<file path="src/rtl/jimbo_bus_pkg.sv">
// Shared types and constants for the Jimbo CPU pin-side bus sequencer.
package jimbo_bus_pkg;

  localparam int ADDR_W = 12;
  localparam int DATA_W = 4;

  localparam logic [7:0] OE_ALL       = 8'hFF;
  localparam logic [7:0] OE_ADDR_ONLY = 8'hF0;

  typedef enum logic [1:0] {
    IDLE    = 2'd0,
    ADDR_HI = 2'd1,
    ADDR_LO = 2'd2,
    ACCESS  = 2'd3
  } bus_state_e;

  // Pad byte shown during ADDR_LO/ACCESS: low address nibble over write data.
  function automatic logic [7:0] lo_phase_byte(input logic [ADDR_W-1:0] addr,
                                               input logic              we,
                                               input logic [DATA_W-1:0] wdata);
    return {addr[3:0], (we ? wdata : 4'h0)};
  endfunction

endpackage

</file>
<file path="src/rtl/jimbo_bus_seq.sv">
// Time-multiplexes one CPU bus request at a time onto the shared uio pads
// and returns a single-cycle response pulse.
//
// state   | meaning
// IDLE    | ready for a request; pads released; may carry the response pulse
// ADDR_HI | address [11:4] on pads, ale_hi strobe
// ADDR_LO | address [3:0] (+ write data) on pads, ale_lo strobe
// ACCESS  | mem_we/mem_re held for WAIT_CYCLES cycles
module jimbo_bus_seq
  import jimbo_bus_pkg::*;
#(
  parameter int unsigned WAIT_CYCLES = 1
) (
  input  logic              clk,
  input  logic              rst_n,
  input  logic              req_valid,
  output logic              req_ready,
  input  logic              req_we,
  input  logic [ADDR_W-1:0] req_addr,
  input  logic [DATA_W-1:0] req_wdata,
  output logic              resp_valid,
  output logic [DATA_W-1:0] resp_rdata,
  input  logic [7:0]        pin_in,
  output logic [7:0]        pin_out,
  output logic [7:0]        pin_oe,
  output logic              ale_hi,
  output logic              ale_lo,
  output logic              mem_we,
  output logic              mem_re
);

  localparam int CNT_W = $clog2(WAIT_CYCLES + 1);

  bus_state_e        state_q, state_d;
  logic [ADDR_W-1:0] addr_q, addr_d;
  logic              we_q, we_d;
  logic [DATA_W-1:0] wdata_q, wdata_d;
  logic [CNT_W-1:0]  cnt_q, cnt_d;
  logic [DATA_W-1:0] rdata_q, rdata_d;
  logic              resp_q, resp_d;
  logic [7:0]        pin_out_q, pin_out_d;
  logic [7:0]        pin_oe_q, pin_oe_d;
  logic              ale_hi_q, ale_hi_d;
  logic              ale_lo_q, ale_lo_d;
  logic              mem_we_q, mem_we_d;
  logic              mem_re_q, mem_re_d;

  logic unused_pin_in_hi;
  assign unused_pin_in_hi = ^pin_in[7:4];

  always_comb begin
    state_d = state_q;
    addr_d  = addr_q;
    we_d    = we_q;
    wdata_d = wdata_q;
    cnt_d   = cnt_q;
    rdata_d = rdata_q;
    resp_d  = 1'b0;
    unique case (state_q)
      IDLE: begin
        if (req_valid) begin
          addr_d  = req_addr;
          we_d    = req_we;
          wdata_d = req_wdata;
          state_d = ADDR_HI;
        end
      end
      ADDR_HI: state_d = ADDR_LO;
      ADDR_LO: begin
        state_d = ACCESS;
        cnt_d   = CNT_W'(WAIT_CYCLES - 1);
      end
      ACCESS: begin
        if (cnt_q == '0) begin
          state_d = IDLE;
          resp_d  = 1'b1;
          if (!we_q) rdata_d = pin_in[DATA_W-1:0];
        end else begin
          cnt_d = cnt_q - CNT_W'(1);
        end
      end
      default: state_d = IDLE;
    endcase
  end

  // Pad and strobe values are decoded from the next state so they land in flops.
  always_comb begin
    pin_out_d = 8'h00;
    pin_oe_d  = 8'h00;
    ale_hi_d  = 1'b0;
    ale_lo_d  = 1'b0;
    mem_we_d  = 1'b0;
    mem_re_d  = 1'b0;
    unique case (state_d)
      ADDR_HI: begin
        pin_out_d = addr_d[ADDR_W-1:4];
        pin_oe_d  = OE_ALL;
        ale_hi_d  = 1'b1;
      end
      ADDR_LO, ACCESS: begin
        pin_out_d = lo_phase_byte(addr_d, we_d, wdata_d);
        pin_oe_d  = we_d ? OE_ALL : OE_ADDR_ONLY;
        ale_lo_d  = (state_d == ADDR_LO);
        mem_we_d  = (state_d == ACCESS) && we_d;
        mem_re_d  = (state_d == ACCESS) && !we_d;
      end
      default: ;
    endcase
  end

  always_ff @(posedge clk or negedge rst_n) begin
    if (!rst_n) begin
      state_q   <= IDLE;
      addr_q    <= '0;
      we_q      <= 1'b0;
      wdata_q   <= '0;
      cnt_q     <= '0;
      rdata_q   <= '0;
      resp_q    <= 1'b0;
      pin_out_q <= 8'h00;
      pin_oe_q  <= 8'h00;
      ale_hi_q  <= 1'b0;
      ale_lo_q  <= 1'b0;
      mem_we_q  <= 1'b0;
      mem_re_q  <= 1'b0;
    end else begin
      state_q   <= state_d;
      addr_q    <= addr_d;
      we_q      <= we_d;
      wdata_q   <= wdata_d;
      cnt_q     <= cnt_d;
      rdata_q   <= rdata_d;
      resp_q    <= resp_d;
      pin_out_q <= pin_out_d;
      pin_oe_q  <= pin_oe_d;
      ale_hi_q  <= ale_hi_d;
      ale_lo_q  <= ale_lo_d;
      mem_we_q  <= mem_we_d;
      mem_re_q  <= mem_re_d;
    end
  end

  assign req_ready  = (state_q == IDLE);
  assign resp_valid = resp_q;
  assign resp_rdata = rdata_q;
  assign pin_out    = pin_out_q;
  assign pin_oe     = pin_oe_q;
  assign ale_hi     = ale_hi_q;
  assign ale_lo     = ale_lo_q;
  assign mem_we     = mem_we_q;
  assign mem_re     = mem_re_q;

endmodule

</file>
<file path="config.mk">
export PLATFORM = ihp-sg13g2
export DESIGN_NAME = jimbo_bus_seq
export DESIGN_NICKNAME = d
export VERILOG_FILES = /design/src/rtl/jimbo_bus_pkg.sv /design/src/rtl/jimbo_bus_seq.sv
export SDC_FILE = /design/constraint.sdc
export NUM_CORES = 1
export LEC_CHECK = 0
export BUFFER_PORTS_ARGS = -buffer_cell sg13g2_buf_2
export CORE_UTILIZATION = 49
export DETAILED_ROUTE_END_ITERATION = 16
export HOLD_SLACK_MARGIN = 0.1
export PLACE_DENSITY = 0.92
export SKIP_LAST_GASP = 1
export SLEW_MARGIN = 5
export SYNTH_ARGS = -nofsm -noshare
export SYNTH_HDL_FRONTEND = slang
export SYNTH_SLANG_ARGS = --single-unit
</file>
<file path="constraint.sdc">
create_clock -name clk -period 2 [get_ports clk]
set_clock_uncertainty 0.1 [all_clocks]
set_input_delay 0.1 -clock clk [delete_from_list [all_inputs] [get_ports clk]]
set_output_delay 0.1 -clock clk [all_outputs]
set_load 0.02 [all_outputs]
</file>
==> results by group, run 1 <==
Run status
  – Status: finished, final reports clean

Worst hold path
  – Hold Crit Class: reg2reg

Clock network
  – Skew-Pair Late Insertion Delay: 0.22 ns
  – Clock Tree Buf Depth: 2
  – Total CTS buffers: 9
  – Setup Buffers After CTS: 0
  – CTS tree: built
  – Clock root buffer: buf_2
  – H-tree Lvls: 3
  – Clk sinks: 30
  – Clock slew at reported path FFs: 0.05 ns

Route
  – Wirelength per Cell: between 20 and 25 um
  – DR WL Metal4: about 65 um
  – Via count: 957
  – Routed Antenna Nets: 0
  – Metal2 wire length: approximately 2500 um
  – Via density: 5.38
  – Iteration-0 DRC Markers: 69
  – Metal3 wire length: roughly 1900 um
  – Final Routed Wirelength: 4430 um
  – Detailed Routing Iterations Pass 1: 4
  – DRC: 0

Finish
  – Final nets: 206
  – Share of layout cells above drive strength 1: 37.6%
  – Most common cell after layout, fill and taps aside: buf_2
  – Antenna cells: 0
  – Area growth syn-to-layout: 46.3%
  – Most frequent cells in the layout: buf_2, dfrbpq_1, dlygate4sd3_1

Timing
  – Slew Limit Fails: 0
  – Unrepaired setup endpoints after global routing: false
  – Max-fanout violation count: 0
  – Fin. Hold Viols: 0
  – Final period util: 64.3%
  – Worst Tran Pin Value: 0.310 ns
  – Min cycle time layout: 1.29 ns
  – Slew Limit Headroom: 87.7%
  – Final setup vio count: 0
  – Post-route setup TNS: 0 ns
  – Peak Freq: 0.778 GHz

Pwr
  – Total power: 2220 uW
  – PD cells: just over 700 nW/um2
  – Max rail drop VDD: 3.24 mV
  – Static Leak: 0.0983 uW

Synthesis
  – Syn nets: 118
  – Mean Syn Cell Area: 23.5 um2
  – Post-synth top area share: between 60% and 70%
  – Synth Warn #: 1
  – Synth Cell Area: 2110 um2
  – Register area share after synthesis: 69.5%
  – Seq cells post-synth: 30
  – Cells taking the most area after synthesis: dfrbpq_1, mux2_2, mux2_1
  – Multiplexer area fraction after synthesis: a little under an eighth
  – Unique masters post-synth: 15
  – XOR/XNOR share of the synthesized area: less than 1%
  – Cell type with the largest total area after synthesis: dfrbpq_1
  – Complex-gate fraction of the synthesized area: 4.29%
  – Largest family of logic cells by synthesized area: multiplexers
  – Simple-gate share of the synthesized area: a little over 8%
  – Synth Instances: 90

Critical path
  – Crit path kind: reg2reg
  – CP Data Required Time: 2.00 ns
  – CP Max Fanout: 6
  – Crit. End Element: flop
  – CP arrival: 1.29 ns
  – Worst setup SP type: flop

Placement
  – HPWL after DPL: 3070 um
  – PortBufs: 49
  – Gpl congestion: 0.491

Floorplanning
  – Chip width: around 100 um
  – Die Height: 101 um
  – Initial core utilization: between 50% and 60%
  – Row count: 17
  – Core Footprint: between 4000 and 5000 um2
  – Tapcells: 0
  – Die area: slightly above 10,000 um2
  – Boundary Pins: 54

Global routing
  – Global Route Usage Sum: 6.43%
  – First-pass GRT wire length: 6670 um
  – Antenna violations before repair: 0
  – Number of global-route vias before repair: 984
  – Grt ovf: 0
  – Largest net degree at the start of global routing: 9

Run
  – # Max-Cap Violations: 0
## kinds of logic after synthesis
family | after synthesis
DFF | 30
buffers and inverters | 16
AOI/OAI and AO/OA | 10
xor gates and xnor gates | 1
muxes | 13
and+or+nand+nor | 20
## flip-flops by register name, indices dropped and copies added (netlist names), 2 cells and up
register    count
pin_out         8
pin_oe          2
resp_rdata      4
addr_q          4
state_q         2
wdata_q         4
## stage by stage
step,std cells,worst slack (ns),instance area [um2],hold WS (ns),utilization (%)
floorplan,90,0.981,2110,0.0970,-
global placement,139,0.823,2540,0.173,60.6
detailed placement,139,0.789,2540,0.179,60.6
CTS,178,0.744,3090,0.196,73.7
global route,178,0.644,3090,0.208,73.7
finish,178,0.715,3090,0.188,73.7
## power by group
group	switching, uW	internal, uW
Combinational	357	365
Sequential	90.0	1190
Clock	126	91.0
Total	573	1640
## worst paths after layout
kind / end / startpoint / depth (start not counted) / slack, ns
worst max-delay path: we_q / state_q[1] / 4 / 0.71
worst max register to register: we_q / state_q[1] / 4 / 0.71
worst min register to register: pin_out[7] / addr_q[3] / 2 / 0.19
min in group asynchronous: pin_out[4] / rst_n / 2 / 0.35
max in group asynchronous: addr_q[1] / rst_n / 4 / 0.92
worst min-delay path: pin_out[7] / addr_q[3] / 2 / 0.19
## cells in the mapped netlist
master / count
a21oi_1: 2
nand3_1: 6
nand2_2: 1
inv_1: 9
dfrbpq_1: 30
nand2_1: 6
nor2b_1: 4
mux2_1: 6
nor2_2: 1
and2_1: 2
buf_8: 1
mux2_2: 7
o21ai_1: 8
xor2_1: 1
buf_1: 6
## area by class of cell
class	instances	area [um2]
Sequential cell	30	1470
Fill cell	168	1100
Timing Repair Buffer	84	953
Multi-Input combinational cell	44	528
Clock buffer	9	81.6
Clock inverter	2	10.9
Inverter	9	49.0
## what timing repair did
| action | in CTS | in global routing |
|---|---|---|
| resized for setup | 0 | 0 |
| endpoints found under the hold margin | 24 | 0 |
| hold buffers | 28 | 0 |
## metal layers
layer   part of all wire, %  track usage [%]  up-vias
Metal5                    0                0        -
Metal4                  1.5                0        0
Metal3                   43             8.75       24
Metal2                   55             18.2      443
Metal1                    -                -      490
## critical path: stages (launching register included)
cell           delay (ns)
dfrbpq_1             0.25
nor2_2               0.16
nand2_2              0.12
mux2_1               0.15
dlygate4sd3_1        0.39
Note: power is estimated with default switching activity, not from simulation.
==> run 2, diff against run 1 <==
--- a/config.mk
+++ b/config.mk
@@ -6,10 +6,10 @@
 export NUM_CORES = 1
 export LEC_CHECK = 0
 export BUFFER_PORTS_ARGS = -buffer_cell sg13g2_buf_2
-export CORE_UTILIZATION = 49
+export CORE_UTILIZATION = 46
 export DETAILED_ROUTE_END_ITERATION = 16
 export HOLD_SLACK_MARGIN = 0.1
-export PLACE_DENSITY = 0.92
+export PLACE_DENSITY = 0.88
 export SKIP_LAST_GASP = 1
 export SLEW_MARGIN = 5
 export SYNTH_ARGS = -nofsm -noshare
==> constraint.sdc (replaced) <==
create_clock -name clk -period 1.3 [get_ports clk]
set_clock_uncertainty 0.1 [all_clocks]
set_input_delay 0.065 -clock clk [delete_from_list [all_inputs] [get_ports clk]]
set_output_delay 0.065 -clock clk [all_outputs]
set_load 0.02 [all_outputs]
==> run 2 against run 1 <==
Routed wire length is 1.0% lower. Flip-flop and latch count is the same. Critical path type unchanged. First-iteration DRC count down 64%. Non-clock buffer count decreased by 3. Final area decreased by 1.5%. Count of clock-buffer cells in the layout unchanged. Core utilization is 3.2 points lower. Hold slack gained 0.0086 ns. Largest cell class unchanged. Combinational power is 47% higher. Via count is 5.7% lower. Sequential power grew 53%. Die area rose by 4.2%. Largest power group unchanged.
==> results by group, run 2 (synthesized netlist as in run 1, its figures left out) <==
Route
  – Detailed Routing Iterations Pass 1: 4 (unchanged)
  – DR WL Metal4: 49 um (-25%)
  – Top layer in use: Metal4
  – Via count: 902 (-5.7%)
  – Routed Antenna Nets: 0 (unchanged)
  – Final Routed Wirelength: 4380 um (-1.0%)
  – Metal2 wire length: 2460 um (about the same)
  – Wirelength per Cell: 25.0 um (+0.66%)
  – Iteration-0 DRC Markers: 25 (-64%)
  – Metal3 wire length: 1880 um (-1.6%)
  – Via density: 5.15 (-4.1%)
  – DRC: 0 (unchanged)

Run
  – # Max-Cap Violations: 0 (unchanged)

Global routing
  – Largest net degree at the start of global routing: 9 (unchanged)
  – Grt ovf: 0 (unchanged)
  – Number of global-route vias before repair: 977 (-0.71%)
  – Antenna violations before repair: 0 (unchanged)
  – Global Route Usage Sum: 6.32% (-0.11 points)
  – First-pass GRT wire length: 7040 um (+5.6%)

Pwr
  – PD cells: 1100 nW/um2 (+54%)
  – Combinational Power Share: 31.4% (-1.2 points)
  – Switch share: 26.4% (+0.53 points)
  – Power share of the sequential group: 58.4% (+0.8 points)
  – Internal cell power: 2470 uW (+51%)
  – Reported net switching power: 887 uW (+55%)
  – Max rail drop VDD: 5.80 mV (+79%)
  – Static Leak: 0.110 uW (+12%)
  – Clock power frac: 10.2% (+0.4 points)
  – Total power: 3360 uW (+52%)

Clock network
  – Total CTS buffers: 9 (unchanged)
  – Clock slew at reported path FFs: 0.05 ns (about the same)
  – Clock Tree Buf Depth: 2 (unchanged)
  – # resized after CTS: 0 (unchanged)
  – Clock root buffer: buf_2
  – H-tree Lvls: 3 (unchanged)
  – Skew-Pair Late Insertion Delay: 0.23 ns (about the same)
  – CTS tree: built
  – Clk sinks: 30 (unchanged)

Placement
  – PortBufs: 49 (unchanged)
  – Placed cell count: 139 (unchanged)
  – HPWL after DPL: 3240 um (+5.5%)
  – Gpl congestion: 0.562 (+15%)

Timing
  – Peak Freq: 0.853 GHz (+9.7%)
  – Slew Limit Headroom: 87.6% (-0.098 points)
  – Worst Tran Pin Value: 0.312 ns (+0.00245 ns)
  – Unrepaired setup endpoints after global routing: false
  – Slew Limit Fails: 0 (unchanged)
  – Max-fanout violation count: 0 (unchanged)
  – Min cycle time layout: 1.17 ns (-0.113 ns)
  – Final period util: 90.2% (+26 points)
  – Fin. Hold Viols: 0 (unchanged)
  – Post-route setup TNS: 0 ns (unchanged)
  – Final setup vio count: 0 (unchanged)

Finish
  – Most common cell after layout, fill and taps aside: buf_2
  – Area of the multi-input gates: 528 um2 (unchanged)
  – Final nets: 203 (-1.5%)
  – Non-filler cells, final: 175 (-1.7%)
  – Antenna cells: 0 (unchanged)
  – Share of layout cells above drive strength 1: 38.9% (+1.2 points)
  – Fillers: 170 (+1.2%)
  – Most frequent cells in the layout: buf_2, dfrbpq_1, dlygate4sd3_1
  – Largest register FFs: 8 (unchanged)
  – Area growth syn-to-layout: 44.0%
  – FF+latch area: 1470 um2 (unchanged)

Critical path
  – Worst setup SP type: flop
  – Critical Path Max Stage Delay: 0.41 ns (+0.02 ns)
  – CP Data Required Time: 1.32 ns (-0.68 ns)
  – CP top delay family: buffers and inverters
  – Worst path slowest cell: dlygate4sd3_1
  – CP bufs+invs: 1 (unchanged)
  – Crit. End Element: flop
  – Cell Chain, Critical Path: nor2_2 > nand3_1 > dlygate4sd3_1 > nand2_1
  – CP arrival: 1.19 ns (-0.10 ns)
  – CP Max Fanout: 6 (unchanged)
  – Crit path kind: reg2reg

Floorplanning
  – Initial core utilization: 48.9% (-1.4 points)
  – Tapcells: 0 (unchanged)
  – Row count: 17 (unchanged)
  – Die Height: 103 um (+2.1%)
  – Chip width: 103 um (+2.1%)
  – Die area: 10,600 um2 (+4.2%)
  – Boundary Pins: 54 (unchanged)
  – Core Footprint: 4320 um2 (+2.9%)

Worst hold path
  – Hold Crit Class: reg2reg

Run status
  – Status: finished, final reports clean
[run 2: changes by cell type in the layout (fill, tap and decap cells not counted), sizes merged]
cell         previous run  this run
dlygate4sd3            28        25
[run 2: layer usage]
metal | global-route usage (%) | vias up
Metal1 | - | 486
Metal4 | 0 | 0
Metal2 | 16.9 | 406
Metal3 | 9.38 | 10
Metal5 | 0 | -
[run 2: final cells by class]
type	instances	share of cell area [%]
timing repair buffer	81	29.7
inverter	9	1.61
multi-input combinational	44	17.3
clock inverter	2	0.358
clock buffer	9	2.68
sequential	30	48.3
[run 2: tightest hold or removal path: cells and delay by family (launching register included)]
kind,cells,cell delay [ns]
and+or+nand+nor,1,0.04
DFF,1,0.18
AOI/OAI and AO/OA,1,0.04
[run 2: per-stage QoR]
stage               worst slack, ns  area [um2]  util (%)  hold slack (ns)
floorplan                     0.281        2110         -           0.0620
global placement              0.280        2540      58.9            0.140
detailed placement            0.236        2540      58.9            0.147
CTS                           0.190        3040      70.5            0.194
global route                 0.0754        3040      70.5            0.210
finish                        0.128        3040      70.5            0.197
[run 2: power by group through the flow]
stage	Combinational (uW)	Sequential, uW	Clock (uW)
2_1_floorplan	504	2100	0
3_3_place_gp	974	1960	0
3_5_place_dp	1000	1980	0
4_1_cts	1060	1970	353
5_1_grt	1140	1990	390
6_report	1060	1960	343
[run 2: timing repair]
| action | 4_1_cts | 5_1_grt |
|---|---|---|
| setup buffers | 0 | 0 |
| hold endpoints to repair | 29 | 0 |
| hold buffers | 25 | 0 |
[run 2: worst paths after layout]
path	start	end	slack (ns)	depth (start not counted)
min in group asynchronous	rst_n	state_q[1]	0.32	2
max	state_q[1]	pin_out[4]	0.13	4
max reg2reg	state_q[1]	pin_out[4]	0.13	4
min reg2reg	addr_q[1]	pin_out[5]	0.20	2
min	addr_q[1]	pin_out[5]	0.20	2
max in group asynchronous	rst_n	ale_lo	0.48	3
==> run 3, diff against run 2 <==
==> constraint.sdc (replaced) <==
create_clock -name clk -period 1.3 [get_ports clk]
set_clock_uncertainty 0.1 [all_clocks]
set_input_delay 0.13 -clock clk [delete_from_list [all_inputs] [get_ports clk]]
set_output_delay 0.13 -clock clk [all_outputs]
set_load 0.02 [all_outputs]
==> run 3 against run 2 <==
Power down 0.60%. Largest power group unchanged. Clock power down 4%. Core utilization stayed put. Sequential power about the same. Count of clock-buffer cells in the layout unchanged. Register-to-register slack better by 0.04 ns. Global-route usage fell by 0.29 points. Cell count stayed put.
==> results by group, run 3 (synthesized netlist as in run 1, its figures left out) <==
Route
  – DRC: 0 (unchanged)
  – Iteration-0 DRC Markers: 34 (+36%)
  – Via count: 888 (-1.6%)
  – Wirelength per Cell: 24.3 um (-3.0%)
  – Detailed Routing Iterations Pass 1: 4 (unchanged)
  – Via density: 5.07 (-1.6%)
  – Final Routed Wirelength: 4250 um (-3.0%)
  – Routed Antenna Nets: 0 (unchanged)

Finish
  – Most frequent cells in the layout: buf_2, dfrbpq_1, dlygate4sd3_1
  – Share of layout cells above drive strength 1: 38.9% (unchanged)
  – Non-filler cells, final: 175 (unchanged)
  – Area growth syn-to-layout: 44.0% (unchanged)
  – Final nets: 203 (unchanged)
  – Most common cell after layout, fill and taps aside: buf_2
  – Post-layout util: 70.5% (unchanged)
  – Antenna cells: 0 (unchanged)
  – Fillers: 167 (-1.8%)
  – Post-route cell area: 3040 um2 (unchanged)
  – Largest register FFs: 8 (unchanged)

Global routing
  – Largest net degree at the start of global routing: 9 (unchanged)
  – Antenna violations before repair: 0 (unchanged)
  – Metal2 Usage GRT: 15.9% (-1.0 points)
  – Global Route Usage Sum: 6.03% (-0.29 points)
  – Metal4 usage: 0% (unchanged)
  – Metal3 usage: 9.14% (-0.24 points)
  – First-pass GRT wire length: 6660 um (-5.4%)
  – Number of global-route vias before repair: 921 (-5.7%)
  – Grt ovf: 0 (unchanged)
  – GR peak layer: Metal2

Critical path
  – Crit. End Element: flop
  – CP Max Fanout: 6 (unchanged)
  – CP bufs+invs: 1 (unchanged)
  – Cell Chain, Critical Path: nor2_2 > nand3_1 > dlygate4sd3_1 > nand2_1
  – Crit path kind: reg2reg
  – Critical Path Max Stage Delay: 0.39 ns (-0.02 ns)
  – Worst path slowest cell: dlygate4sd3_1
  – Worst setup SP type: flop
  – CP arrival: 1.13 ns (-0.06 ns)
  – CP Data Required Time: 1.30 ns (-0.02 ns)
  – CP top delay family: buffers and inverters

Pwr
  – PD cells: 1100 nW/um2 (-0.60%)
  – Static Leak: 0.111 uW (+1.1%)
  – Max rail drop VDD: 9.31 mV (+61%)

Timing
  – Post-route setup TNS: 0 ns (unchanged)
  – Max-fanout violation count: 0 (unchanged)
  – Final period util: 86.7% (-3.5 points)
  – Final setup vio count: 0 (unchanged)
  – Slew Limit Headroom: 86.9% (-0.65 points)
  – Peak Freq: 0.887 GHz (+4.0%)
  – Slew Limit Fails: 0 (unchanged)
  – Fin. Hold Viols: 0 (unchanged)
  – Crit path setup slack, layout: 0.173 ns (+0.0450 ns)
  – Unrepaired setup endpoints after global routing: false
  – Min cycle time layout: 1.13 ns (-0.0450 ns)
  – Worst Tran Pin Value: 0.328 ns (+0.0163 ns)

Floorplanning
  – Boundary Pins: 54 (unchanged)
  – Row count: 17 (unchanged)
  – Tapcells: 0 (unchanged)
  – Core Footprint: 4320 um2 (unchanged)
  – Chip width: 103 um (unchanged)
  – Die area: 10,600 um2 (unchanged)
  – Die Height: 103 um (unchanged)
  – Initial core utilization: 48.9% (unchanged)

Clock network
  – Skew-Pair Late Insertion Delay: 0.22 ns (about the same)
  – Total CTS buffers: 9 (unchanged)
  – Clock root buffer: buf_2
  – Clock slew at reported path FFs: 0.05 ns (about the same)
  – Clock Tree Buf Depth: 2 (unchanged)
  – H-tree Lvls: 3 (unchanged)
  – CTS tree: built
  – Setup Buffers After CTS: 0 (unchanged)
  – # resized after CTS: 0 (unchanged)
  – Hold bufs inserted after CTS: 25 (unchanged)
  – Clk sinks: 30 (unchanged)

Placement
  – PortBufs: 49 (unchanged)
  – Placed cell count: 139 (unchanged)
  – Gpl congestion: 0.563 (about the same)
  – HPWL after DPL: 3120 um (-3.7%)
  – Pre-CTS setup slack: 0.244 ns (+0.00850 ns)
  – Cell Area, Placed: 2540 um2 (unchanged)

Run status
  – Status: finished, final reports clean

Run
  – # Max-Cap Violations: 0 (unchanged)

Worst hold path
  – Hold Crit Class: reg2reg
[run 3: cell counts in the layout (fill, tap and decap cells not counted)]
No cell type changed its count.
[run 3: report_power, final]
part	internal (uW)	total [uW]	switching, uW
clock	140	328	189
combinational	508	1050	545
sequential	1830	1960	133
total	2480	3340	866
[run 3: final cells by class]
type                    count  area [um2]  area share [%]
flip-flops and latches     30        1470            48.3
repair buffers             81         905            29.7
multi-input cells          44         528            17.3
clock buffers               9        81.6            2.68
inverters                   9        49.0            1.61
clock inverters             2        10.9           0.358
[run 3: tightest hold or removal path: stages (launching register included)]
cell,delay [ns]
dfrbpq_1,0.18
nand2_1,0.04
o21ai_1,0.04
[run 3: layer usage]
layer   routed length (um)  vias up
Metal1                   -      486
Metal2                2290      392
Metal3                1910       10
Metal4                  47        0
Metal5                   0        -
[run 3: path summary, 6_finish.rpt]
kind                             from       endpoint  slack [ns]  cells after the start
setup / recovery           state_q[1]     pin_out[4]        0.17                      4
hold / removal              addr_q[1]     pin_out[5]        0.20                      2
setup reg to reg           state_q[1]     pin_out[4]        0.17                      4
hold reg to reg             addr_q[1]     pin_out[5]        0.20                      2
max in group asynchronous       rst_n  resp_rdata[0]        0.40                      3
min in group asynchronous       rst_n      addr_q[2]        0.41                      2
[run 3: stage by stage]
| step | total power [uW] | hold WS [ns] |
|---|---|---|
| after floorplan | 2600 | 0.127 |
| after global placement | 2930 | 0.170 |
| after detailed placement | 2980 | 0.176 |
| after CTS | 3360 | 0.194 |
| after global routing | 3500 | 0.215 |
| final | 3340 | 0.197 |
